This run uses the IHP SG13G2 PDK with a modified .lib file. The gates' delay, capacitance and power values were changed, so the results differ from those of the original IHP SG13G2. The other PDK files (.lef, .gds, wire RC) are unchanged.

[src/rtl/fetch_pkg.sv]
// Shared fetch-path definitions: line-buffer states, line geometry and AXI response codes.
package fetch_pkg;

    typedef enum logic [1:0] {
        IDLE    = 2'd0,
        FILL    = 2'd1,
        DRAIN   = 2'd2,
        DISCARD = 2'd3
    } ilb_state_e;

    localparam int LINE_BEATS     = 8;
    localparam int WORDS_PER_LINE = 16;
    localparam logic [1:0] RESP_OKAY = 2'b00;

endpackage

[src/rtl/ilb_line_store.sv]
// Cache-line storage: one beat-wide write port and a combinational 32-bit instruction read port.
module ilb_line_store #(
    parameter int LINE_BEATS = 8,
    parameter int DATA_WIDTH = 64,
    localparam int SLOT_W = $clog2(LINE_BEATS),
    localparam int WIDX_W = SLOT_W + 1
) (
    input  logic                  clk,
    input  logic                  we,
    input  logic [SLOT_W-1:0]     waddr,
    input  logic [DATA_WIDTH-1:0] wdata,
    input  logic [WIDX_W-1:0]     word_idx,
    output logic [31:0]           word
);

    logic [DATA_WIDTH-1:0] mem [LINE_BEATS];
    logic [DATA_WIDTH-1:0] slot;

    always_ff @(posedge clk) begin
        if (we) begin
            mem[waddr] <= wdata;
        end
    end

    // Even word index is the low half of its beat, odd is the high half.
    assign slot = mem[word_idx[WIDX_W-1:1]];
    assign word = word_idx[0] ? slot[63:32] : slot[31:0];

endmodule

[src/rtl/instr_line_buffer.sv]
// Fills one 64-byte instruction line from an AXI wrap burst, then streams its 32-bit
// words starting at the requested PC, with fault, halt and flush handling.
module instr_line_buffer
    import fetch_pkg::*;
#(
    parameter int LINE_BEATS = fetch_pkg::LINE_BEATS,
    parameter int DATA_WIDTH = 64
) (
    input  logic                  clk,
    input  logic                  reset,
    input  logic                  fill_start,
    input  logic [63:0]           fill_pc,
    input  logic                  r_valid,
    output logic                  r_ready,
    input  logic [DATA_WIDTH-1:0] r_data,
    input  logic [1:0]            r_resp,
    input  logic                  r_last,
    output logic                  inst_valid,
    input  logic                  inst_ready,
    output logic [31:0]           inst,
    output logic [63:0]           inst_pc,
    output logic                  inst_fault,
    output logic                  inst_halt,
    input  logic                  flush,
    output logic                  busy,
    output logic                  line_done
);

    localparam int SLOT_W = $clog2(LINE_BEATS);
    localparam int WIDX_W = $clog2(WORDS_PER_LINE);

    ilb_state_e        state_q, state_d;
    logic [63:0]       pc_q, pc_d;
    logic [SLOT_W-1:0] cnt_q, cnt_d;
    logic              fault_q, fault_d;
    logic [WIDX_W-1:0] idx_q, idx_d;
    logic              done_q, done_d;

    logic              beat_acc;
    logic              final_beat;
    logic              we;
    logic [SLOT_W-1:0] waddr;
    logic [31:0]       word_rd;

    assign r_ready    = (state_q == FILL) || (state_q == DISCARD);
    assign beat_acc   = r_valid && r_ready;
    assign final_beat = (cnt_q == SLOT_W'(LINE_BEATS - 1));
    // Wrap burst: slot index wraps modulo the power-of-two line size.
    assign waddr      = pc_q[3 +: SLOT_W] + cnt_q;
    assign we         = (state_q == FILL) && beat_acc && !flush;

    ilb_line_store #(
        .LINE_BEATS(LINE_BEATS),
        .DATA_WIDTH(DATA_WIDTH)
    ) u_store (
        .clk     (clk),
        .we      (we),
        .waddr   (waddr),
        .wdata   (r_data),
        .word_idx(idx_q),
        .word    (word_rd)
    );

    assign inst_valid = (state_q == DRAIN);
    assign inst_fault = inst_valid && fault_q;
    assign inst       = (inst_valid && !fault_q) ? word_rd : 32'd0;
    assign inst_pc    = !inst_valid ? 64'd0 :
                        fault_q     ? pc_q  : {pc_q[63:6], idx_q, 2'b00};
    assign inst_halt  = (inst == 32'd0) && !inst_fault;
    assign busy       = (state_q != IDLE);
    assign line_done  = done_q;

    always_ff @(posedge clk or posedge reset) begin
        if (reset) begin
            state_q <= IDLE;
            pc_q    <= '0;
            cnt_q   <= '0;
            fault_q <= 1'b0;
            idx_q   <= '0;
            done_q  <= 1'b0;
        end else begin
            state_q <= state_d;
            pc_q    <= pc_d;
            cnt_q   <= cnt_d;
            fault_q <= fault_d;
            idx_q   <= idx_d;
            done_q  <= done_d;
        end
    end

    always_comb begin
        state_d = state_q;
        pc_d    = pc_q;
        cnt_d   = cnt_q;
        fault_d = fault_q;
        idx_d   = idx_q;
        done_d  = 1'b0;
        case (state_q)
            IDLE: begin
                if (fill_start && !flush) begin
                    state_d = FILL;
                    pc_d    = fill_pc;
                    cnt_d   = '0;
                    fault_d = 1'b0;
                end
            end
            FILL: begin
                // A flush on the closing beat has nothing left to drain.
                if (flush) begin
                    state_d = (beat_acc && r_last) ? IDLE : DISCARD;
                end else if (beat_acc) begin
                    cnt_d = cnt_q + 1'b1;
                    if ((r_resp != RESP_OKAY) || (r_last != final_beat)) begin
                        fault_d = 1'b1;
                    end
                    if (final_beat || r_last) begin
                        state_d = DRAIN;
                        idx_d   = pc_q[2 +: WIDX_W];
                    end
                end
            end
            DRAIN: begin
                if (flush) begin
                    state_d = IDLE;
                end else if (inst_ready) begin
                    if (fault_q || inst_halt) begin
                        state_d = IDLE;
                    end else if (idx_q == WIDX_W'(WORDS_PER_LINE - 1)) begin
                        state_d = IDLE;
                        done_d  = 1'b1;
                    end else begin
                        idx_d = idx_q + 1'b1;
                    end
                end
            end
            DISCARD: begin
                if (beat_acc && r_last) begin
                    state_d = IDLE;
                end
            end
            default: state_d = IDLE;
        endcase
    end

endmodule

[config.mk]
export PLATFORM = ihp-sg13g2
export DESIGN_NAME = instr_line_buffer
export DESIGN_NICKNAME = d
export VERILOG_FILES = /design/src/rtl/fetch_pkg.sv /design/src/rtl/ilb_line_store.sv /design/src/rtl/instr_line_buffer.sv
export SDC_FILE = /design/constraint.sdc
export NUM_CORES = 1
export LEC_CHECK = 0
export ABC_AREA = 1
export BUFFER_PORTS_ARGS = -buffer_cell sg13g2_buf_2
export CORE_ASPECT_RATIO = 0.7
export CORE_MARGIN = 20
export CORE_UTILIZATION = 65
export CTS_BUF_LIST = sg13g2_buf_8
export DETAILED_ROUTE_END_ITERATION = 12
export HOLD_SLACK_MARGIN = 0.06
export LIB_FILES = /design/modified/sg13g2_stdcell_typ_1p20V_25C.lib
export PLACE_DENSITY_LB_ADDON = 0.2
export SLEW_MARGIN = 25
export SYNTH_ARGS = -nofsm -noshare
export SYNTH_HDL_FRONTEND = slang
export SYNTH_SLANG_ARGS = --single-unit
[constraint.sdc]
create_clock -name clk -period 5.4 [get_ports clk]
set_clock_uncertainty 0.2 [all_clocks]
set_input_delay 1.62 -clock clk [delete_from_list [all_inputs] [get_ports clk]]
set_output_delay 1.62 -clock clk [all_outputs]
set_load 0.01 [all_outputs]
[ihp-sg13g2_excerpts/config.mk]
# From ihp-sg13g2/config.mk (excerpt)
# The design's config.mk overrides what is set with ?=.
export DONT_USE_CELLS += \
sg13g2_lgcp_1 \
sg13g2_sighold \
sg13g2_slgcp_1 \
sg13g2_dfrbp_2
export IO_PLACER_V ?= Metal2
export IO_PLACER_H ?= Metal3
export MIN_ROUTING_LAYER    ?= Metal2
export MAX_ROUTING_LAYER    ?= Metal5
[ihp-sg13g2_excerpts/tech.lef]
# From ihp-sg13g2/lef/sg13g2_tech.lef (excerpt)
LAYER Metal1
  TYPE ROUTING ;
  DIRECTION HORIZONTAL ;
  PITCH 0.42 ;
  WIDTH 0.16 ;
END Metal1
LAYER Metal2
  TYPE ROUTING ;
  DIRECTION VERTICAL ;
  PITCH 0.48 ;
  WIDTH 0.20 ;
END Metal2
LAYER Metal3
  TYPE ROUTING ;
  DIRECTION HORIZONTAL ;
  PITCH 0.42 ;
  WIDTH 0.20 ;
END Metal3
LAYER Metal4
  TYPE ROUTING ;
  DIRECTION VERTICAL ;
  PITCH 0.48 ;
  WIDTH 0.20 ;
END Metal4
LAYER Metal5
  TYPE ROUTING ;
  DIRECTION HORIZONTAL ;
  PITCH 0.42 ;
  WIDTH 0.20 ;
END Metal5
# From ihp-sg13g2/lef/sg13g2_stdcell.lef (excerpt)
SITE CoreSite
  CLASS CORE ;
  SIZE 0.48 BY 3.78 ;
END CoreSite
[ihp-sg13g2_excerpts/setRC.tcl]
# From ihp-sg13g2/setRC.tcl (excerpt)
# kohm/um and pF/um, for estimates until the routed wires are extracted.
set_layer_rc -layer Metal2 -resistance 2.53519E-03 -capacitance 1.69121E-04
set_layer_rc -layer Metal3 -resistance 1.54329E-03 -capacitance 1.82832E-04
set_layer_rc -layer Metal4 -resistance 6.31424E-04 -capacitance 1.66454E-04
set_layer_rc -layer Metal5 -resistance 6.84051E-04 -capacitance 8.57431E-05
set_wire_rc -signal -resistance 2.07259E-03 -capacitance 1.73072E-04
set_wire_rc -clock -resistance 2.48603E-03 -capacitance 1.44812E-04
[ihp-sg13g2_excerpts/modified/cells.lib]
/* Modified .lib (not the original IHP SG13G2 values) */
/* Excerpt of the modified library that the flow read. It holds, for a selection of cell families,
   the type with the most instances after synthesis of the first run. It also covers part of the
   worst setup path after layout of the first run. Some of that path's arcs have their delay table,
   with only the index points near the path's slews and loads. Further tables are examples, with
   their first few index points only. Everything else is left out. */
/* /design/modified/sg13g2_stdcell_typ_1p20V_25C.lib (modified) */
library (sg13g2_stdcell_typ_1p20V_25C) {
  delay_model : table_lookup;
  capacitive_load_unit (1,pf);
  leakage_power_unit : "1pW";
  time_unit : "1ns";
  voltage_unit : "1V";
  nom_voltage : 1.2;
  power_lut_template (POWER_7x7ds1) {
    variable_1 : input_transition_time;
    variable_2 : total_output_net_capacitance;
  }
  lu_table_template (TIMING_DELAY_7x7ds1) {
    variable_1 : input_net_transition;
    variable_2 : total_output_net_capacitance;
  }
  power_lut_template (passive_POWER_7x1ds1) {
    variable_1 : input_transition_time;
  }
  cell (sg13g2_a21oi_1) {
    area : 9.072;
    cell_leakage_power : 58.3833;
    pin (Y) {
      direction : "output";
      function : "!((A1*A2)+B1)";
      timing () {
        related_pin : "A1";
        timing_sense : negative_unate;
        timing_type : combinational;
        cell_rise (TIMING_DELAY_7x7ds1) {
          index_1 ("0.0186, 0.0966, 0.174");
          index_2 ("0.001, 0.0234");
          values ( \
            "0.041281, 0.157259", \
            "0.0639301, 0.185823", \
            "0.0763282, 0.209838" \
          );
        }
      }
    }
    pin (A1) {
      direction : "input";
      capacitance : 0.00334545;
    }
    pin (A2) {
      direction : "input";
      capacitance : 0.00338493;
    }
    pin (B1) {
      direction : "input";
      capacitance : 0.0031949;
    }
  }
  cell (sg13g2_and3_1) {
    area : 12.7008;
    cell_leakage_power : 65.9979;
    pin (X) {
      direction : "output";
      function : "(A*B*C)";
      timing () {
        related_pin : "A";
        timing_sense : positive_unate;
        timing_type : combinational;
        cell_rise (TIMING_DELAY_7x7ds1) {
          index_1 ("0.0186, 0.0966, 0.174");
          index_2 ("0.001, 0.0234");
          values ( \
            "0.0530412, 0.0976497", \
            "0.071803, 0.116713", \
            "0.0854609, 0.131276" \
          );
        }
      }
    }
    pin (A) {
      direction : "input";
      capacitance : 0.00347394;
    }
    pin (B) {
      direction : "input";
      capacitance : 0.00344474;
    }
    pin (C) {
      direction : "input";
      capacitance : 0.0034558;
    }
  }
  cell (sg13g2_buf_1) {
    area : 7.2576;
    pin (X) {
      direction : "output";
      function : "A";
      timing () {
        related_pin : "A";
        timing_sense : positive_unate;
        timing_type : combinational;
        cell_rise (TIMING_DELAY_7x7ds1) {
          index_1 ("0.0186, 0.0966, 0.174, 0.3294, 0.6408");
          index_2 ("0.001, 0.0234, 0.039, 0.0648");
          values ( \
            "0.0442338, 0.10263, 0.141413, 0.205429", \
            "0.0738471, 0.132813, 0.171659, 0.235574", \
            "0.0923713, 0.151993, 0.190765, 0.254788", \
            "0.118288, 0.180407, 0.219106, 0.282839", \
            "0.15313, 0.221617, 0.259984, 0.323637" \
          );
        }
      }
    }
    pin (A) {
      direction : "input";
      capacitance : 0.00251236;
    }
  }
  cell (sg13g2_buf_8) {
    area : 23.5872;
    cell_leakage_power : 318.637;
    pin (X) {
      direction : "output";
      function : "A";
    }
    pin (A) {
      direction : "input";
      capacitance : 0.00950802;
    }
  }
  cell (sg13g2_dfrbpq_1) {
    area : 48.9888;
    cell_leakage_power : 393.097;
    pin (Q) {
      direction : "output";
      function : "IQ";
      timing () {
        related_pin : "CLK";
        timing_sense : non_unate;
        timing_type : rising_edge;
        cell_rise (TIMING_DELAY_7x7ds1) {
          index_1 ("0.0186, 0.0966");
          index_2 ("0.039, 0.0648, 0.108");
          values ( \
            "0.166869, 0.212147, 0.287459", \
            "0.190974, 0.236027, 0.311388" \
          );
        }
      }
    }
    pin (CLK) {
      direction : "input";
      capacitance : 0.00243732;
      internal_power () {
        rise_power (passive_POWER_7x1ds1) {
          index_1 ("0.0186, 0.0966, 0.174");
          values ( \
            "0.00961072, 0.00927463, 0.0092976" \
          );
        }
      }
    }
    pin (D) {
      direction : "input";
      capacitance : 0.00124927;
    }
    pin (RESET_B) {
      direction : "input";
      capacitance : 0.00447626;
    }
    ff (IQ,IQN) {
      clear : "RESET_B'";
      clocked_on : "CLK";
      next_state : "D";
    }
  }
  cell (sg13g2_inv_1) {
    area : 5.4432;
    cell_leakage_power : 43.4722;
    pin (Y) {
      direction : "output";
      function : "!(A)";
      timing () {
        related_pin : "A";
        timing_sense : negative_unate;
        timing_type : combinational;
        cell_rise (TIMING_DELAY_7x7ds1) {
          index_1 ("0.0186, 0.0966");
          index_2 ("0.001, 0.0234, 0.039");
          values ( \
            "0.0187139, 0.0772562, 0.116605", \
            "0.0362484, 0.115915, 0.156831" \
          );
        }
      }
    }
    pin (A) {
      direction : "input";
      capacitance : 0.00384238;
    }
  }
  cell (sg13g2_mux2_1) {
    area : 18.144;
    cell_leakage_power : 137.95;
    pin (X) {
      direction : "output";
      function : "(!S*A0)+(S*A1)";
      timing () {
        related_pin : "A0";
        timing_sense : positive_unate;
        timing_type : combinational;
        cell_rise (TIMING_DELAY_7x7ds1) {
          index_1 ("0.0186, 0.0966");
          index_2 ("0.001, 0.0234, 0.039");
          values ( \
            "0.0443246, 0.0839456, 0.10885", \
            "0.0642493, 0.104057, 0.129016" \
          );
        }
      }
    }
    pin (A0) {
      direction : "input";
      capacitance : 0.0035313;
    }
    pin (A1) {
      direction : "input";
      capacitance : 0.00366345;
    }
    pin (S) {
      direction : "input";
      capacitance : 0.00641389;
    }
  }
  cell (sg13g2_nand2_1) {
    area : 7.2576;
    cell_leakage_power : 51.9972;
    pin (Y) {
      direction : "output";
      function : "!(A*B)";
      timing () {
        related_pin : "A";
        timing_sense : negative_unate;
        timing_type : combinational;
        cell_rise (TIMING_DELAY_7x7ds1) {
          index_1 ("0.0186, 0.0966");
          index_2 ("0.001, 0.0234");
          values ( \
            "0.0152211, 0.0581964", \
            "0.0292828, 0.0867737" \
          );
        }
      }
      timing () {
        related_pin : "B";
        timing_sense : negative_unate;
        timing_type : combinational;
        cell_fall (TIMING_DELAY_7x7ds1) {
          index_1 ("0.0966, 0.174, 0.3294");
          index_2 ("0.001, 0.0234, 0.039");
          values ( \
            "0.0399952, 0.11059, 0.153784", \
            "0.0495607, 0.131561, 0.176881", \
            "0.0618632, 0.165883, 0.216875" \
          );
        }
      }
      internal_power () {
        related_pin : "B";
        rise_power (POWER_7x7ds1) {
          index_1 ("0.0186, 0.0966");
          index_2 ("0.001, 0.0234, 0.039");
          values ( \
            "0.0013427, 0.00144426, 0.00142727", \
            "0.0012377, 0.00135056, 0.00135414" \
          );
        }
      }
    }
    pin (A) {
      direction : "input";
      capacitance : 0.00265506;
    }
    pin (B) {
      direction : "input";
      capacitance : 0.00273987;
    }
  }
  cell (sg13g2_nand2b_1) {
    area : 9.072;
    pin (Y) {
      direction : "output";
      function : "!(!A_N*B)";
      timing () {
        related_pin : "B";
        timing_sense : negative_unate;
        timing_type : combinational;
        cell_fall (TIMING_DELAY_7x7ds1) {
          index_1 ("0.0966, 0.174");
          index_2 ("0.001, 0.0234, 0.039");
          values ( \
            "0.0409833, 0.112537, 0.156007", \
            "0.0505354, 0.133217, 0.178853" \
          );
        }
      }
    }
    pin (A_N) {
      direction : "input";
      capacitance : 0.00206281;
    }
    pin (B) {
      direction : "input";
      capacitance : 0.00278334;
    }
  }
  cell (sg13g2_nor2_1) {
    area : 7.2576;
    cell_leakage_power : 35.6571;
    pin (Y) {
      direction : "output";
      function : "!(A+B)";
      timing () {
        related_pin : "A";
        timing_sense : negative_unate;
        timing_type : combinational;
        cell_rise (TIMING_DELAY_7x7ds1) {
          index_1 ("0.0186, 0.0966");
          index_2 ("0.001, 0.0234, 0.039");
          values ( \
            "0.0255882, 0.105479, 0.160245", \
            "0.0400225, 0.124464, 0.179414" \
          );
        }
      }
    }
    pin (A) {
      direction : "input";
      capacitance : 0.00301027;
    }
    pin (B) {
      direction : "input";
      capacitance : 0.00288987;
    }
  }
  cell (sg13g2_nor2_2) {
    area : 10.8864;
    pin (Y) {
      direction : "output";
      function : "!(A+B)";
      timing () {
        related_pin : "A";
        timing_sense : negative_unate;
        timing_type : combinational;
        cell_rise (TIMING_DELAY_7x7ds1) {
          index_1 ("0.0186, 0.0966");
          index_2 ("0.001, 0.0234");
          values ( \
            "0.0240307, 0.0647838", \
            "0.0382641, 0.0835078" \
          );
        }
      }
    }
    pin (A) {
      direction : "input";
      capacitance : 0.00574529;
    }
    pin (B) {
      direction : "input";
      capacitance : 0.00554828;
    }
  }
  cell (sg13g2_o21ai_1) {
    area : 9.072;
    cell_leakage_power : 81.0496;
    pin (Y) {
      direction : "output";
      function : "!((A1+A2)*B1)";
      timing () {
        related_pin : "A1";
        timing_sense : negative_unate;
        timing_type : combinational;
        cell_rise (TIMING_DELAY_7x7ds1) {
          index_1 ("0.0186, 0.0966");
          index_2 ("0.001, 0.0234");
          values ( \
            "0.0554784, 0.18561", \
            "0.0791391, 0.212507" \
          );
        }
      }
      internal_power () {
        related_pin : "B1";
        rise_power (POWER_7x7ds1) {
          index_1 ("0.0186, 0.0966, 0.174");
          index_2 ("0.001, 0.0234");
          values ( \
            "0.00224398, 0.00292447", \
            "0.00204077, 0.00261173", \
            "0.00223724, 0.00242005" \
          );
        }
      }
    }
    pin (A1) {
      direction : "input";
      capacitance : 0.0043493;
    }
    pin (A2) {
      direction : "input";
      capacitance : 0.00430937;
    }
    pin (B1) {
      direction : "input";
      capacitance : 0.00414042;
    }
  }
  cell (sg13g2_tiehi) {
    area : 7.2576;
    cell_leakage_power : 40.6463;
    pin (L_HI) {
      direction : "output";
      function : "1";
    }
  }
  cell (sg13g2_xor2_1) {
    area : 14.5152;
    cell_leakage_power : 125.676;
    pin (X) {
      direction : "output";
      function : "(A^B)";
      timing () {
        related_pin : "A";
        timing_sense : non_unate;
        timing_type : combinational;
        cell_rise (TIMING_DELAY_7x7ds1) {
          index_1 ("0.0186, 0.0966, 0.174");
          index_2 ("0.001, 0.0234");
          values ( \
            "0.0510918, 0.16588", \
            "0.0759855, 0.194677", \
            "0.0912195, 0.218918" \
          );
        }
      }
    }
    pin (A) {
      direction : "input";
      capacitance : 0.0075263;
    }
    pin (B) {
      direction : "input";
      capacitance : 0.00672765;
    }
  }
}
# results with the modified .lib
Word level (Yosys, flattened, before mapping). Memory sizes are Yosys's and may differ from the RTL's. Index checks and enable logic that the tools add are counted.

Bits of input ports: 137. Word-level logic and storage cells: 95. Bits in registers: 75. Memories kept: 1. Memory bits (writable): 512. Output and inout port bits: 102.

Equal/unequal tests: 20. $add $sub $neg: 3. Reduce and logical (&&, ||, !) cells: 26. Mux-type cells: 39.

Memories: u_store.mem (depth 8, width 64, rd ports 1, clocked after memory_dff 0, write ports 1, line ilb_line_store.sv:16) `logic [DATA_WIDTH-1:0] mem [LINE_BEATS];`.

Operators with widths (number): two-way mux 32 bit (2); two-way mux 64 bit (1); zero test 32 bit (1); two-way mux 4 bit (7); two-way mux 2 bit (10); != test 2 bit, second input constant (6); two-way mux 1 bit (11); two-way mux 3 bit (3); logical AND 1 bit (8); != test 2 x 1 -> 1 bit, second input constant (4); case mux 2 bit (4 select lines) (1); case mux 4 bit (2 select lines) (1); AND reduction 8 bit (1); nonzero test 2 bit (4); two-way mux 6 bit (1); case mux 3 bit (2 select lines) (1); AND reduction 6 bit (1); AND reduction 5 bit (1); adder 4 x 1 -> 4 bit, second input constant (1); equality test 2 bit, second input constant (2); equality test 4 bit, second input constant (1); logical OR 1 bit (4); != test 4 x 1 -> 1 bit, second input constant (1); AND reduction 4 bit (1); other kinds (12) (14).

Longest topological paths before layout. Gate-level depths: netlist of the first run.

Word-level depth: 10. Depth in mapped cells: 22. Depth with buffers taken out: 19.

Hierarchy. From an unflattened synthesis of the first run, not the netlist that was laid out.

Cells, all modules: 3513. Area, all modules: 56271.8 um2.

Modules (own cells, without submodules): ilb_line_store (times used 1, area an instance 48965.2 um2, seq. area each 25082.3 um2, cells an instance 3026); instr_line_buffer (times used 1, area an instance 7306.6 um2, seq. area each 3674.2 um2, cells an instance 487).

Worst setup path after synthesis of the first run. Ideal clock, no wire load.

Kind: flip-flop to output port. From: register idx_q[3]. To: output inst_halt. Buffers on the path: 3. Path slack: 2.737 ns. Cell stages (with the launch flop): 16. Arrival time: 0.843 ns. Data required time: 3.580 ns. Cells stage by stage: dfrbpq_1 -> buf_16 -> inv_8 -> buf_16 -> buf_8 -> nor2_1 -> nor3_1 -> nor3_1 -> nand2b_2 -> nand2_2 -> nor2_1 -> nor2b_1 -> nand2_1 -> nor2_2 -> nand2_2 -> nor2_1.

Cells in the longest elaborated chain, start to end: 5.

RTL lines: from (decl) (line instr_line_buffer.sv:36) `logic [WIDX_W-1:0] idx_q, idx_d;`; from (signal assigned) (line instr_line_buffer.sv:86) `idx_q <= idx_d;`; memory read (8 x 64 bit); two-way mux 32 bit (line ilb_line_store.sv:27) `assign word = word_idx[0] ? slot[63:32] : slot[31:0];`; two-way mux 32 bit (line instr_line_buffer.sv:66) `assign inst = (inst_valid && !fault_q) ? word_rd : 32'd0;`; named net inst[1] (line instr_line_buffer.sv:20) `output logic [31:0] inst,`; zero test 32 bit (line instr_line_buffer.sv:69) `assign inst_halt = (inst == 32'd0) && !inst_fault;`; logical AND 1 bit (line instr_line_buffer.sv:69); to (decl) (line instr_line_buffer.sv:23) `output logic inst_halt,`.

The timed path passes the listed nets, and every way through them passes these cells.

Worst setup path after layout of the first run.
From: register idx_q[3]. To: output inst_halt.

Cells in the longest elaborated chain, start to end: 5.

RTL lines (line): memory read (8 x 64 bit); two-way mux 32 bit (ilb_line_store.sv:27); two-way mux 32 bit (instr_line_buffer.sv:66); zero test 32 bit (instr_line_buffer.sv:69); logical AND 1 bit (instr_line_buffer.sv:69).

No other way between the ends.

Use of the excerpt's cells after synthesis of the first run.
Cells by type: dfrbpq_1 (number 587, total area 28756.4 um2); o21ai_1 (number 530, total area 4808.2 um2); nand2_1 (number 525, total area 3810.2 um2); nor2_1 (number 434, total area 3149.8 um2); nand2b_1 (number 258, total area 2340.6 um2); inv_1 (number 151, total area 821.9 um2); buf_8 (number 105, total area 2476.7 um2); a21oi_1 (number 44, total area 399.2 um2); mux2_1 (number 33, total area 598.8 um2); nor2_2 (number 22, total area 239.5 um2); buf_1 (number 22, total area 159.7 um2); xor2_1 (number 3, total area 43.5 um2); and3_1 (number 3, total area 38.1 um2); tiehi (number 1, total area 7.3 um2); other types (19) (number 742, total area 9529.2 um2); total (number 3460, total area 57179.0 um2).

Slew, load and delay along the final worst setup path of the first run. Loads are pin plus wire capacitance. Wire resistance can move a delay away from a plain table lookup.

Kind: flip-flop to output port. Clock arrival at the launching flip-flop: 0.3290 ns.

Arc by arc: dfrbpq_1 (timing arc CLK to Q, edges rise to rise, wire delay to the input 0.0000 ns, slew at the input 0.0284 ns, fanout 7, load 0.0618 pF, cell delay 0.2084 ns, output arrival 0.5374 ns); buf_1 (timing arc A to X, edges rise to rise, wire delay to the input 0.0006 ns, slew at the input 0.1605 ns, fanout 6, load 0.0302 pF, cell delay 0.1654 ns, output arrival 0.7034 ns); buf_1 (timing arc A to X, edges rise to rise, wire delay to the input 0.0002 ns, slew at the input 0.1153 ns, fanout 8, load 0.0523 pF, cell delay 0.2078 ns, output arrival 0.9114 ns); buf_1 (timing arc A to X, edges rise to rise, wire delay to the input 0.0025 ns, slew at the input 0.1937 ns, fanout 8, load 0.0388 pF, cell delay 0.1934 ns, output arrival 1.1072 ns); buf_1 (timing arc A to X, edges rise to rise, wire delay to the input 0.0009 ns, slew at the input 0.1457 ns, fanout 6, load 0.0233 pF, cell delay 0.1445 ns, output arrival 1.2526 ns); buf_1 (timing arc A to X, edges rise to rise, wire delay to the input 0.0004 ns, slew at the input 0.0907 ns, fanout 8, load 0.0335 pF, cell delay 0.1553 ns, output arrival 1.4083 ns); nand2b_1 (timing arc B to Y, edges rise to fall, wire delay to the input 0.0005 ns, slew at the input 0.1265 ns, fanout 1, load 0.0067 pF, cell delay 0.0641 ns, output arrival 1.4729 ns); nand2_1 (timing arc B to Y, edges fall to rise, wire delay to the input 0.0001 ns, slew at the input 0.0412 ns, fanout 1, load 0.0059 pF, cell delay 0.0329 ns, output arrival 1.5059 ns); nand3_1 (timing arc C to Y, edges rise to fall, wire delay to the input 0.0000 ns, slew at the input 0.0270 ns, fanout 1, load 0.0031 pF, cell delay 0.0488 ns, output arrival 1.5548 ns); nand2_1 (timing arc A to Y, edges fall to rise, wire delay to the input 0.0000 ns, slew at the input 0.0441 ns, fanout 1, load 0.0034 pF, cell delay 0.0250 ns, output arrival 1.5798 ns); nor2b_1 (timing arc A to Y, edges rise to fall, wire delay to the input 0.0000 ns, slew at the input 0.0361 ns, fanout 1, load 0.0208 pF, cell delay 0.0469 ns, output arrival 1.6266 ns); nor2_1 (timing arc A to Y, edges fall to rise, wire delay to the input 0.0006 ns, slew at the input 0.0462 ns, fanout 1, load 0.0049 pF, cell delay 0.0447 ns, output arrival 1.6719 ns); nor2_1 (timing arc B to Y, edges rise to fall, wire delay to the input 0.0000 ns, slew at the input 0.0367 ns, fanout 2, load 0.0101 pF, cell delay 0.0306 ns, output arrival 1.7026 ns); nor3_1 (timing arc C to Y, edges fall to rise, wire delay to the input 0.0000 ns, slew at the input 0.0334 ns, fanout 1, load 0.0217 pF, cell delay 0.1499 ns, output arrival 1.8525 ns); nand2_1 (timing arc B to Y, edges rise to fall, wire delay to the input 0.0007 ns, slew at the input 0.1819 ns, fanout 1, load 0.0064 pF, cell delay 0.0701 ns, output arrival 1.9233 ns); nor2_2 (timing arc A to Y, edges fall to rise, wire delay to the input 0.0000 ns, slew at the input 0.0433 ns, fanout 2, load 0.0100 pF, cell delay 0.0455 ns, output arrival 1.9688 ns); nand2_2 (timing arc A to Y, edges rise to fall, wire delay to the input 0.0001 ns, slew at the input 0.0358 ns, fanout 3, load 0.0213 pF, cell delay 0.0526 ns, output arrival 2.0215 ns); nor2_1 (timing arc B to Y, edges fall to rise, wire delay to the input 0.0007 ns, slew at the input 0.0501 ns, fanout 1, load 0.0034 pF, cell delay 0.0363 ns, output arrival 2.0584 ns); buf_2 (timing arc A to X, edges rise to rise, wire delay to the input 0.0000 ns, slew at the input 0.0314 ns, fanout 1, load 0.0182 pF, cell delay 0.0786 ns, output arrival 2.1371 ns).

Arrival time: 2.1376 ns. Data required time: 3.5800 ns. Path slack: 1.4424 ns.

# results with the modified .lib
==> results of run 1 <==
worst reg2reg max path: stages, from the launching register on:
cell and delay (ns):
dfrbpq_1 0.16, xor2_1 0.14, nor2b_2 0.09, a21oi_2 0.03, xor2_1 0.14, inv_2 0.06
nand3_1 0.37, buf_1 0.25, buf_1 0.19, buf_1 0.19, buf_1 0.19, o21ai_1 0.12
layout make-up:
type                    instances  area [um^2]
flip-flops and latches        587        28760
multi-input cells            2461        21480
fillers                      3117        14390
repair buffers               1163        14130
tie cells                     512         3716
clock buffers                  97         2288
inverters                     161        934.4
clock inverters                 1        10.89
state kept, by name (all words and copies together), names as in the netlist:
| register | flops |
|---|---|
| pc_q | 64 |
| idx_q | 4 |
| line_done | 1 |
| u_store.mem | 512 |
| fault_q | 1 |
| state_q | 2 |
| cnt_q | 3 |
cell usage after synthesis, types with 2 or more instances:
master	n	area, um^2
a21oi_1	44	399.2
and2_1	3	27.22
and3_1	3	38.10
buf_1	22	159.7
buf_16	56	2540
buf_2	27	244.9
buf_4	40	580.6
buf_8	105	2477
dfrbpq_1	587	28760
inv_1	151	821.9
inv_2	5	36.29
inv_4	2	21.77
inv_8	3	54.43
mux2_1	33	598.8
nand2_1	525	3810
nand2_2	239	2602
nand2b_1	258	2341
nand2b_2	2	29.03
nand3_1	191	1733
nand3b_1	2	25.40
nor2_1	434	3150
nor2_2	22	239.5
nor2b_1	53	480.8
nor3_1	106	961.6
nor3_2	7	114.3
o21ai_1	530	4808
xnor2_1	2	29.03
xor2_1	3	43.55
worst max-delay path by stage:
stage	endpoint	slack [ns]	depth (start not counted)
global route	inst_halt	1.21	18
global placement	inst_halt	1.87	18
finish	inst_halt	1.44	18
CTS	inst_halt	1.46	18
detailed placement	inst_halt	1.84	18
floorplan	cnt_q[0]	2.47	1
cell families after synthesis:
kind of cell	share of synthesized area, %
flip-flops	50.29
multiplexers	1.047
XOR/XNOR	0.1269
AO/OA/AOI/OAI	9.151
other	0.01269
AND/OR/NAND/NOR	27.24
buffers and inverters	12.13
metal layers:
metal | GRT usage [%] | share of wire, %
Metal5 | 0.07201 | 0.24
Metal4 | 1.032 | 6.3
Metal3 | 23.53 | 42
Metal2 | 36.77 | 51
power by group through the flow:
stage	Clock (W)	Sequential, W	Combinational (W)
global route	0.00294	0.00783	0.00808
global placement	0	0.00785	0.00454
detailed placement	0	0.00787	0.00467
CTS	0.00278	0.00766	0.00725
finish	0.00280	0.00773	0.00753
floorplan	0	0.00763	0.00411
metrics by stage:
step | power [W] | setup WS, ns | std cells | instance area (um^2)
CTS | 0.01769 | 1.458 | 4982 | 71310
global route | 0.01885 | 1.208 | 4982 | 71310
global placement | 0.01239 | 1.867 | 4305 | 59560
detailed placement | 0.01255 | 1.844 | 4305 | 59560
finish | 0.01806 | 1.442 | 4982 | 71310
floorplan | 0.01174 | 2.470 | 3971 | 60890
==> flow_summary.yaml, run 1 <==
critical_path:
  r2r_setup_slack_ns: 3.19
  worst_ep_required_time_ns: 3.58
  cp.buffers_inverters: 6
  cp_common_cell: "buf_1"
  cp_top_family: "buffers and inverters"
  worst_ep_arrival_time_ns: 2.14
  crit_path_start_kind: "flip-flop"
  r2r.worst_path.cells: 11
  timing.rr.end: "u_store.mem[3][40]"
  path_class: "reg -> out"
  critical_path.startpoint: "idx_q[3]"
  worstPathMaxFanout: 8
  rr_startpoint: "cnt_q[1]"
  critPathMaxStageDelay_ns: 0.21
  crit_path_top_delay_cell: "dfrbpq_1"
  worstSetupEndpointType: "output pin"
  crit_chain: "buf_1 > buf_1 > buf_1 > buf_1 > buf_1 > nand2b_1 > nand2_1 > nand3_1 > nand2_1 > nor2b_1 > nor2_1 > nor2_1 > nor3_1 > nand2_1 > nor2_2 > nand2_2 > nor2_1 > buf_2"
clock_tree:
  ctsLongestPathBuffers: 3
  cts_hold_buf: 579
  clock_sinks: 587
  clk_pin_slew_ns: 0.03
  cts_buffers: 91
  clock_latency_ns: 0.33
  cts-root-buf: "buf_8"
  htreeDepth: 4
  postCtsResizedCells: 0
  cts_tree: "built"
  cts_setup_buffers: 0
power:
  switchingPower_w: 0.005183
  power_frac_comb_pct: 41.7
  power.internal_w: 0.01288
  leakagePower_nw: 944.5
  ir_drop_v: 0.008607
  p_per_area_nw_per_um2: 253.3
  p_sw_share_pct: 28.70
  clock_power_share_pct: 15.5
  pwr-share-seq_pct: 42.8
sta:
  min_period_ns: 3.958
  drv_fanout: 1
  fmax_ghz: 0.2527
  hold_slack_ns: 0.07239
  hold_violations: 0
  rsz0062_at_grt: "no"
  min_period_over_period_pct: 73.29
  finalSetupTns_ns: 0
  slew_headroom_pct: 81.40
  slew_violations: 0
  worstMarginPinSlew_ns: 0.4663
  setup_viol: 0
floorplan:
  nWellTaps: 0
  ios: 239
  rows: 64
  die_h_um: 288.2
  fp.dieW_um: 394.5
  die_area_um2: 113700
  start_util_pct: 66.72
  coreArea_um2: 85700
global_route:
  grt_remaining_overflow: 0
  grt_pass1_vias: 28650
  antenna_found_initial: 0
  grt_pass1_wl_um: 204900
  grt_start_max_net_pins: 17
  grt_util_all_layers_pct: 15.03
finish:
  layout.nets: 5114
  final_util_pct: 83.21
  final_common_cell: "dfrbpq_1"
  layout-drive-gt1-share_pct: 12.40
  antennaDiodeCount: 0
  final_cell_mix: "dfrbpq_1, dlygate4sd3_1, o21ai_1"
  syn2layout_area_growth_pct: 24.71
detailed_routing:
  postRouteAntennaNets: 0
  drt-initial-drc-count: 2048
  route.detailed.drc: 0
  metal3RoutedLength_um: 57090
  viasPerCell: 5.767
  wl_metal4_um: 8470
  post_drt_wl_per_cell_um: 27.00
  wl_metal2_um: 68640
  dr.pass1.iters: 5
  vias: 28730
  wirelength_um: 134500
run_status:
  failed_checks: "fanout limit"
  status: "complete, but fails checks"
logic_synthesis:
  netlist-cell-type-count: 33
  syn_inst: 3460
  syn_avg_cell_area_um2: 16.53
  synth_area_um2: 57180
  seq_area_frac_synth_pct: 50.29
  synth_flop_cell: "dfrbpq_1"
  ys_seq_elements: 587
  yosysWarnings: 1
min_path:
  holdPathStages: 2
  min_path_type: "reg -> reg"
  hold_path_end: "fault_q"
  worstHoldStart: "fault_q"
placement:
  port_buffers: 238
  dp_hpwl_um: 90510
  globalplace.congestion: 0.4882
flow_run:
  maxCapViolCount: 0
Note: power is estimated with default switching activity, not from simulation.
==> inputs of run 2 (changes only) <==
--- a/config.mk
+++ b/config.mk
@@ -9,7 +9,7 @@
 export BUFFER_PORTS_ARGS = -buffer_cell sg13g2_buf_2
 export CORE_ASPECT_RATIO = 0.7
 export CORE_MARGIN = 20
-export CORE_UTILIZATION = 65
+export CORE_UTILIZATION = 56
 export CTS_BUF_LIST = sg13g2_buf_8
 export DETAILED_ROUTE_END_ITERATION = 12
 export HOLD_SLACK_MARGIN = 0.06
==> constraint.sdc (replaced) <==
create_clock -name clk -period 3.6 [get_ports clk]
set_clock_uncertainty 0.2 [all_clocks]
set_input_delay 1.08 -clock clk [delete_from_list [all_inputs] [get_ports clk]]
set_output_delay 1.08 -clock clk [all_outputs]
set_load 0.01 [all_outputs]
# results with the modified .lib
==> flow_summary.yaml, run 2 (synthesis gave the netlist of run 1 again) <==
run_status:
  status: "complete, but fails checks"
  failed_checks: "fanout limit"
clock_tree:
  cts_setup_buffers: 0
  cts_tree: "built"
  clk_pin_slew_ns: 0.03
  ctsLongestPathBuffers: 3
  clock_latency_ns: 0.34
  cts-root-buf: "buf_8"
  clock_sinks: 587
  cts_buffers: 91
  htreeDepth: 4
power:
  p_per_area_nw_per_um2: 377.8
  clock_power_share_pct: 15.6
  ir_drop_v: 0.01959
  report.power.total_w: 0.02701
  power_frac_comb_pct: 41.5
  leakagePower_nw: 1541
  power.internal_w: 0.01935
  pwr-share-seq_pct: 42.9
  switchingPower_w: 0.007662
  p_sw_share_pct: 28.37
detailed_routing:
  viasPerCell: 5.552
  vias: 27760
  wirelength_um: 132400
  post_drt_wl_per_cell_um: 26.49
  drt-initial-drc-count: 1574
  route.detailed.drc: 0
  dr.pass1.iters: 5
  postRouteAntennaNets: 0
sta:
  worstMarginPinSlew_ns: 0.4078
  setup_slack_ns: 0.3504
  setup_viol: 0
  slew_violations: 0
  min_period_ns: 3.250
  hold_slack_ns: 0.06215
  fmax_ghz: 0.3077
  drv_fanout: 1
  rsz0062_at_grt: "no"
  slew_headroom_pct: 83.74
  min_period_over_period_pct: 90.27
  finalSetupTns_ns: 0
  hold_violations: 0
placement:
  globalplace.congestion: 0.4785
  dp_slack_ns: 0.7301
  dp_hpwl_um: 93290
  dpl_cell_area_um2: 59760
  port_buffers: 238
critical_path:
  path_class: "reg -> out"
  worst_ep_required_time_ns: 2.32
  crit_path_start_kind: "flip-flop"
  r2r.worst_path.cells: 21
  worst_ep_arrival_time_ns: 1.97
  worstSetupEndpointType: "output pin"
  worstPathMaxFanout: 8
finish:
  layout.nets: 5132
  seq_area_um2: 28760
  largest_register_ffs: 512
  antennaDiodeCount: 0
  final_cell_mix: "dfrbpq_1, dlygate4sd3_1, o21ai_1"
  top_regs: "u_store.mem (512), pc_q (64), idx_q (4)"
  final_common_cell: "dfrbpq_1"
  layout-drive-gt1-share_pct: 12.90
  top_register: "u_store.mem"
  syn2layout_area_growth_pct: 25.05
  n_fill_cell: 4740
  fin_area_um2: 71500
  multi_input_area_um2: 21480
floorplan:
  die_h_um: 307.3
  rows: 70
  start_util_pct: 56.63
  die_area_um2: 129700
  fp.dieW_um: 421.9
  ios: 239
  coreArea_um2: 101000
  nWellTaps: 0
global_route:
  grt_start_max_net_pins: 17
  grt_pass1_wl_um: 202000
  grt_pass1_vias: 28500
  antenna_found_initial: 0
  grt_util_all_layers_pct: 13.08
  grt_remaining_overflow: 0
min_path:
  holdPathStages: 4
  min_path_type: "reg -> reg"
flow_run:
  maxCapViolCount: 0
==> run 2: cell types whose count changed in the layout (fill, tap and decap cells not counted), sizes merged <==
cell / change
buf: +19
dlygate4sd3: -1
==> run 2: path summary, 6_finish.rpt <==
| kind | startpoint | to | slack (ns) |
|---|---|---|---|
| max | idx_q[3] | inst_halt | 0.35 |
| min | pc_q[2] | idx_q[0] | 0.06 |
| max reg2reg | idx_q[3] | idx_q[3] | 1.59 |
| min reg2reg | pc_q[2] | idx_q[0] | 0.06 |
| max in group asynchronous | reset | pc_q[62] | 1.82 |
| min in group asynchronous | reset | pc_q[2] | 0.87 |
==> run 2: cell type report <==
class                           count  share of cell area, %
Clock buffer                       97                  3.200
Multi-Input combinational cell   2461                  30.04
Sequential cell                   587                  40.22
Timing Repair Buffer             1181                  20.02
Inverter                          161                  1.307
Clock inverter                      1                0.01523
Tie cell                          512                  5.197
==> run 2: stage by stage <==
stage                     instances  utilization [%]
after global placement         4324            59.19
after floorplan                3971                -
after detailed placement       4324            59.19
after global routing           5000            70.81
after CTS                      5000            70.81
final                          5000            70.81
==> run 2: critical path, stage by stage, from the launching register on <==
cell      delay (ns)
dfrbpq_1        0.19
buf_1           0.19
buf_1           0.20
buf_1           0.18
buf_1           0.17
nand2b_1        0.06
nand3_1         0.03
nor2b_1         0.06
nor2_1          0.02
nand2_1         0.07
nand2_1         0.04
nand2_1         0.03
nand2_1         0.04
nor2_1          0.06
nand2_1         0.05
nor2_2          0.06
nand2_2         0.07
nor2_1          0.04
buf_2           0.07
==> run 2: power by group through the flow <==
stage | clock, W | sequential (W) | combinational [W]
after floorplan | 0 | 0.0115 | 0.00616
after global placement | 0 | 0.0118 | 0.00697
after detailed placement | 0 | 0.0118 | 0.00710
after CTS | 0.00421 | 0.0115 | 0.0110
after global routing | 0.00446 | 0.0118 | 0.0122
final | 0.00421 | 0.0116 | 0.0112
==> run 2: routing by layer <==
metal	up-vias	wire, um	global-route usage, %
Metal2	12840	67220	31.53
Metal5	-	76	0
Metal1	14170	-	-
Metal4	8	5636	0.2410
Metal3	744	59500	21.57
==> run 2: repair_timing <==
action	CTS	global route
gates resized for setup	0	0
hold endpoints to repair	578	0
hold buffers	578	0
==> inputs of run 3 (changes only) <==
--- a/config.mk
+++ b/config.mk
@@ -15,6 +15,7 @@
 export HOLD_SLACK_MARGIN = 0.06
 export LIB_FILES = /design/modified/sg13g2_stdcell_typ_1p20V_25C.lib
 export PLACE_DENSITY_LB_ADDON = 0.2
+export REMOVE_ABC_BUFFERS = 1
 export SLEW_MARGIN = 25
 export SYNTH_ARGS = -nofsm -noshare
 export SYNTH_HDL_FRONTEND = slang
# results with the modified .lib
==> flow_summary.yaml, run 3 (synthesis gave the netlist of run 1 again) <==
power:
  leakagePower_nw: 1548
  ir_drop_v: 0.009171
  report.power.total_w: 0.02659
  p_per_area_nw_per_um2: 372.1
critical_path:
  r2r_setup_slack_ns: 1.59
  worstSetupEndpointType: "output pin"
  path_class: "reg -> out"
  timing.rr.end: "idx_q[1]"
  r2r.worst_path.cells: 23
  worstPathMaxFanout: 8
  worst_ep_arrival_time_ns: 2.00
  rr_startpoint: "idx_q[3]"
  crit_path_start_kind: "flip-flop"
  worst_ep_required_time_ns: 2.32
floorplan:
  nWellTaps: 0
  die_area_um2: 129700
  rows: 70
  die_h_um: 307.3
  ios: 239
  start_util_pct: 56.63
  coreArea_um2: 101000
  fp.dieW_um: 421.9
detailed_routing:
  post_drt_wl_per_cell_um: 24.79
  drt-initial-drc-count: 1158
  viasPerCell: 5.433
  vias: 27140
  postRouteAntennaNets: 0
  dr.pass1.iters: 5
  route.detailed.drc: 0
  wirelength_um: 123800
clock_tree:
  cts-root-buf: "buf_8"
  htreeDepth: 4
  clock_latency_ns: 0.33
  cts_setup_buffers: 0
  clk_pin_slew_ns: 0.03
  clock_sinks: 587
  ctsLongestPathBuffers: 3
  cts_tree: "built"
  cts_buffers: 91
global_route:
  grt_remaining_overflow: 0
  grt_pass1_vias: 28030
  grt_start_max_net_pins: 17
  antenna_found_initial: 0
  busiest_layer: "Metal2"
  grt_util_all_layers_pct: 12.20
  use_metal3_pct: 19.96
  grt_pass1_wl_um: 191900
  use_metal4_pct: 0.05537
  use_metal2_pct: 29.76
placement:
  globalplace.congestion: 0.4683
  dp_hpwl_um: 86280
  dpl.cell_count: 4320
  port_buffers: 238
finish:
  final_util_pct: 70.75
  top_register: "u_store.mem"
  final_cell_mix: "dfrbpq_1, dlygate4sd3_1, o21ai_1"
  layout.cells.non_filler: 4995
  antennaDiodeCount: 0
  layout.nets: 5127
  n_fill_cell: 4717
  top_regs: "u_store.mem (512), pc_q (64), idx_q (4)"
  final_common_cell: "dfrbpq_1"
  largest_register_ffs: 512
  layout-drive-gt1-share_pct: 12.77
  syn2layout_area_growth_pct: 24.94
run_status:
  failed_checks: "fanout limit"
  status: "complete, but fails checks"
min_path:
  hold_path_end: "idx_q[0]"
  min_path_type: "reg -> reg"
  holdPathStages: 4
  worstHoldStart: "pc_q[2]"
sta:
  fmax_ghz: 0.3047
  min_period_over_period_pct: 91.18
  rsz0062_at_grt: "no"
  slew_headroom_pct: 79.80
  min_period_ns: 3.282
  slew_violations: 0
  worstMarginPinSlew_ns: 0.5064
  hold_slack_ns: 0.05338
  setup_viol: 0
  hold_violations: 0
  drv_fanout: 1
flow_run:
  maxCapViolCount: 0
-- run 3: cell count changes in the layout (fill, tap and decap cells not counted), sizes merged --
cell         before  now
buf             700  696
dlygate4sd3     578  577
-- run 3: final cells by class --
| type | count | area, um^2 | share of cell area [%] |
|---|---|---|---|
| clock inverters | 1 | 10.89 | 0.01524 |
| repair buffers | 1176 | 14250 | 19.95 |
| tie cells | 512 | 3716 | 5.202 |
| inverters | 161 | 934.4 | 1.308 |
| flip-flops and latches | 587 | 28760 | 40.26 |
| multi-input cells | 2461 | 21480 | 30.07 |
| clock buffers | 97 | 2288 | 3.203 |
-- run 3: worst max-delay path by stage --
stage,from,end,slack [ns],depth (start not counted)
CTS,idx_q[3],inst_halt,0.13,20
finish,idx_q[3],inst_halt,0.32,20
detailed placement,idx_q[3],inst_halt,0.50,20
global placement,idx_q[3],inst_halt,0.55,20
floorplan,idx_q[3],inst_halt,-0.79,13
global route,idx_q[3],inst_halt,0.10,20
-- run 3: timing repair --
item,in CTS,in global routing
resized for setup,0,2
hold endpoints to repair,578,0
setup endpoints to repair,0,1
hold buffers,577,0
-- run 3: report_power, final --
group	internal [W]	switching, W
Combinational	0.00600	0.00484
Sequential	0.0108	0.000754
Clock	0.00256	0.00164
-- run 3: worst max-delay path, cell delays in order (launching register included) --
cell	delay, ns
dfrbpq_2	0.19
buf_2	0.17
buf_1	0.15
buf_1	0.14
buf_1	0.17
buf_1	0.16
nand2b_1	0.05
nand2_1	0.03
nand2_1	0.03
nor2_1	0.03
nor2_1	0.02
nand2_1	0.02
nand2_1	0.03
nand2_1	0.04
nand2_1	0.09
nor2_1	0.05
nand2_1	0.04
nor2_2	0.07
nand2_2	0.06
nor2_1	0.04
buf_2	0.08
-- run 3: through the flow --
| stage | setup WS, ns | area, um^2 | TNS [ns] |
|---|---|---|---|
| 3_5_place_dp | 0.5022 | 59710 | 0 |
| 3_3_place_gp | 0.5460 | 59710 | 0 |
| 2_1_floorplan | -0.7855 | 54890 | -194.16 |
| 4_1_cts | 0.1299 | 71430 | 0 |
| 5_1_grt | 0.1043 | 71440 | 0 |
| 6_report | 0.3176 | 71440 | 0 |
-- run 3: routing by layer --
| layer | share of wire, % | wire length, um | vias up |
|---|---|---|---|
| Metal5 | 0 | 0 | - |
| Metal4 | 2.9 | 3594 | 0 |
| Metal3 | 44 | 54540 | 518 |
| Metal2 | 53 | 65700 | 12480 |
| Metal1 | - | - | 14140 |
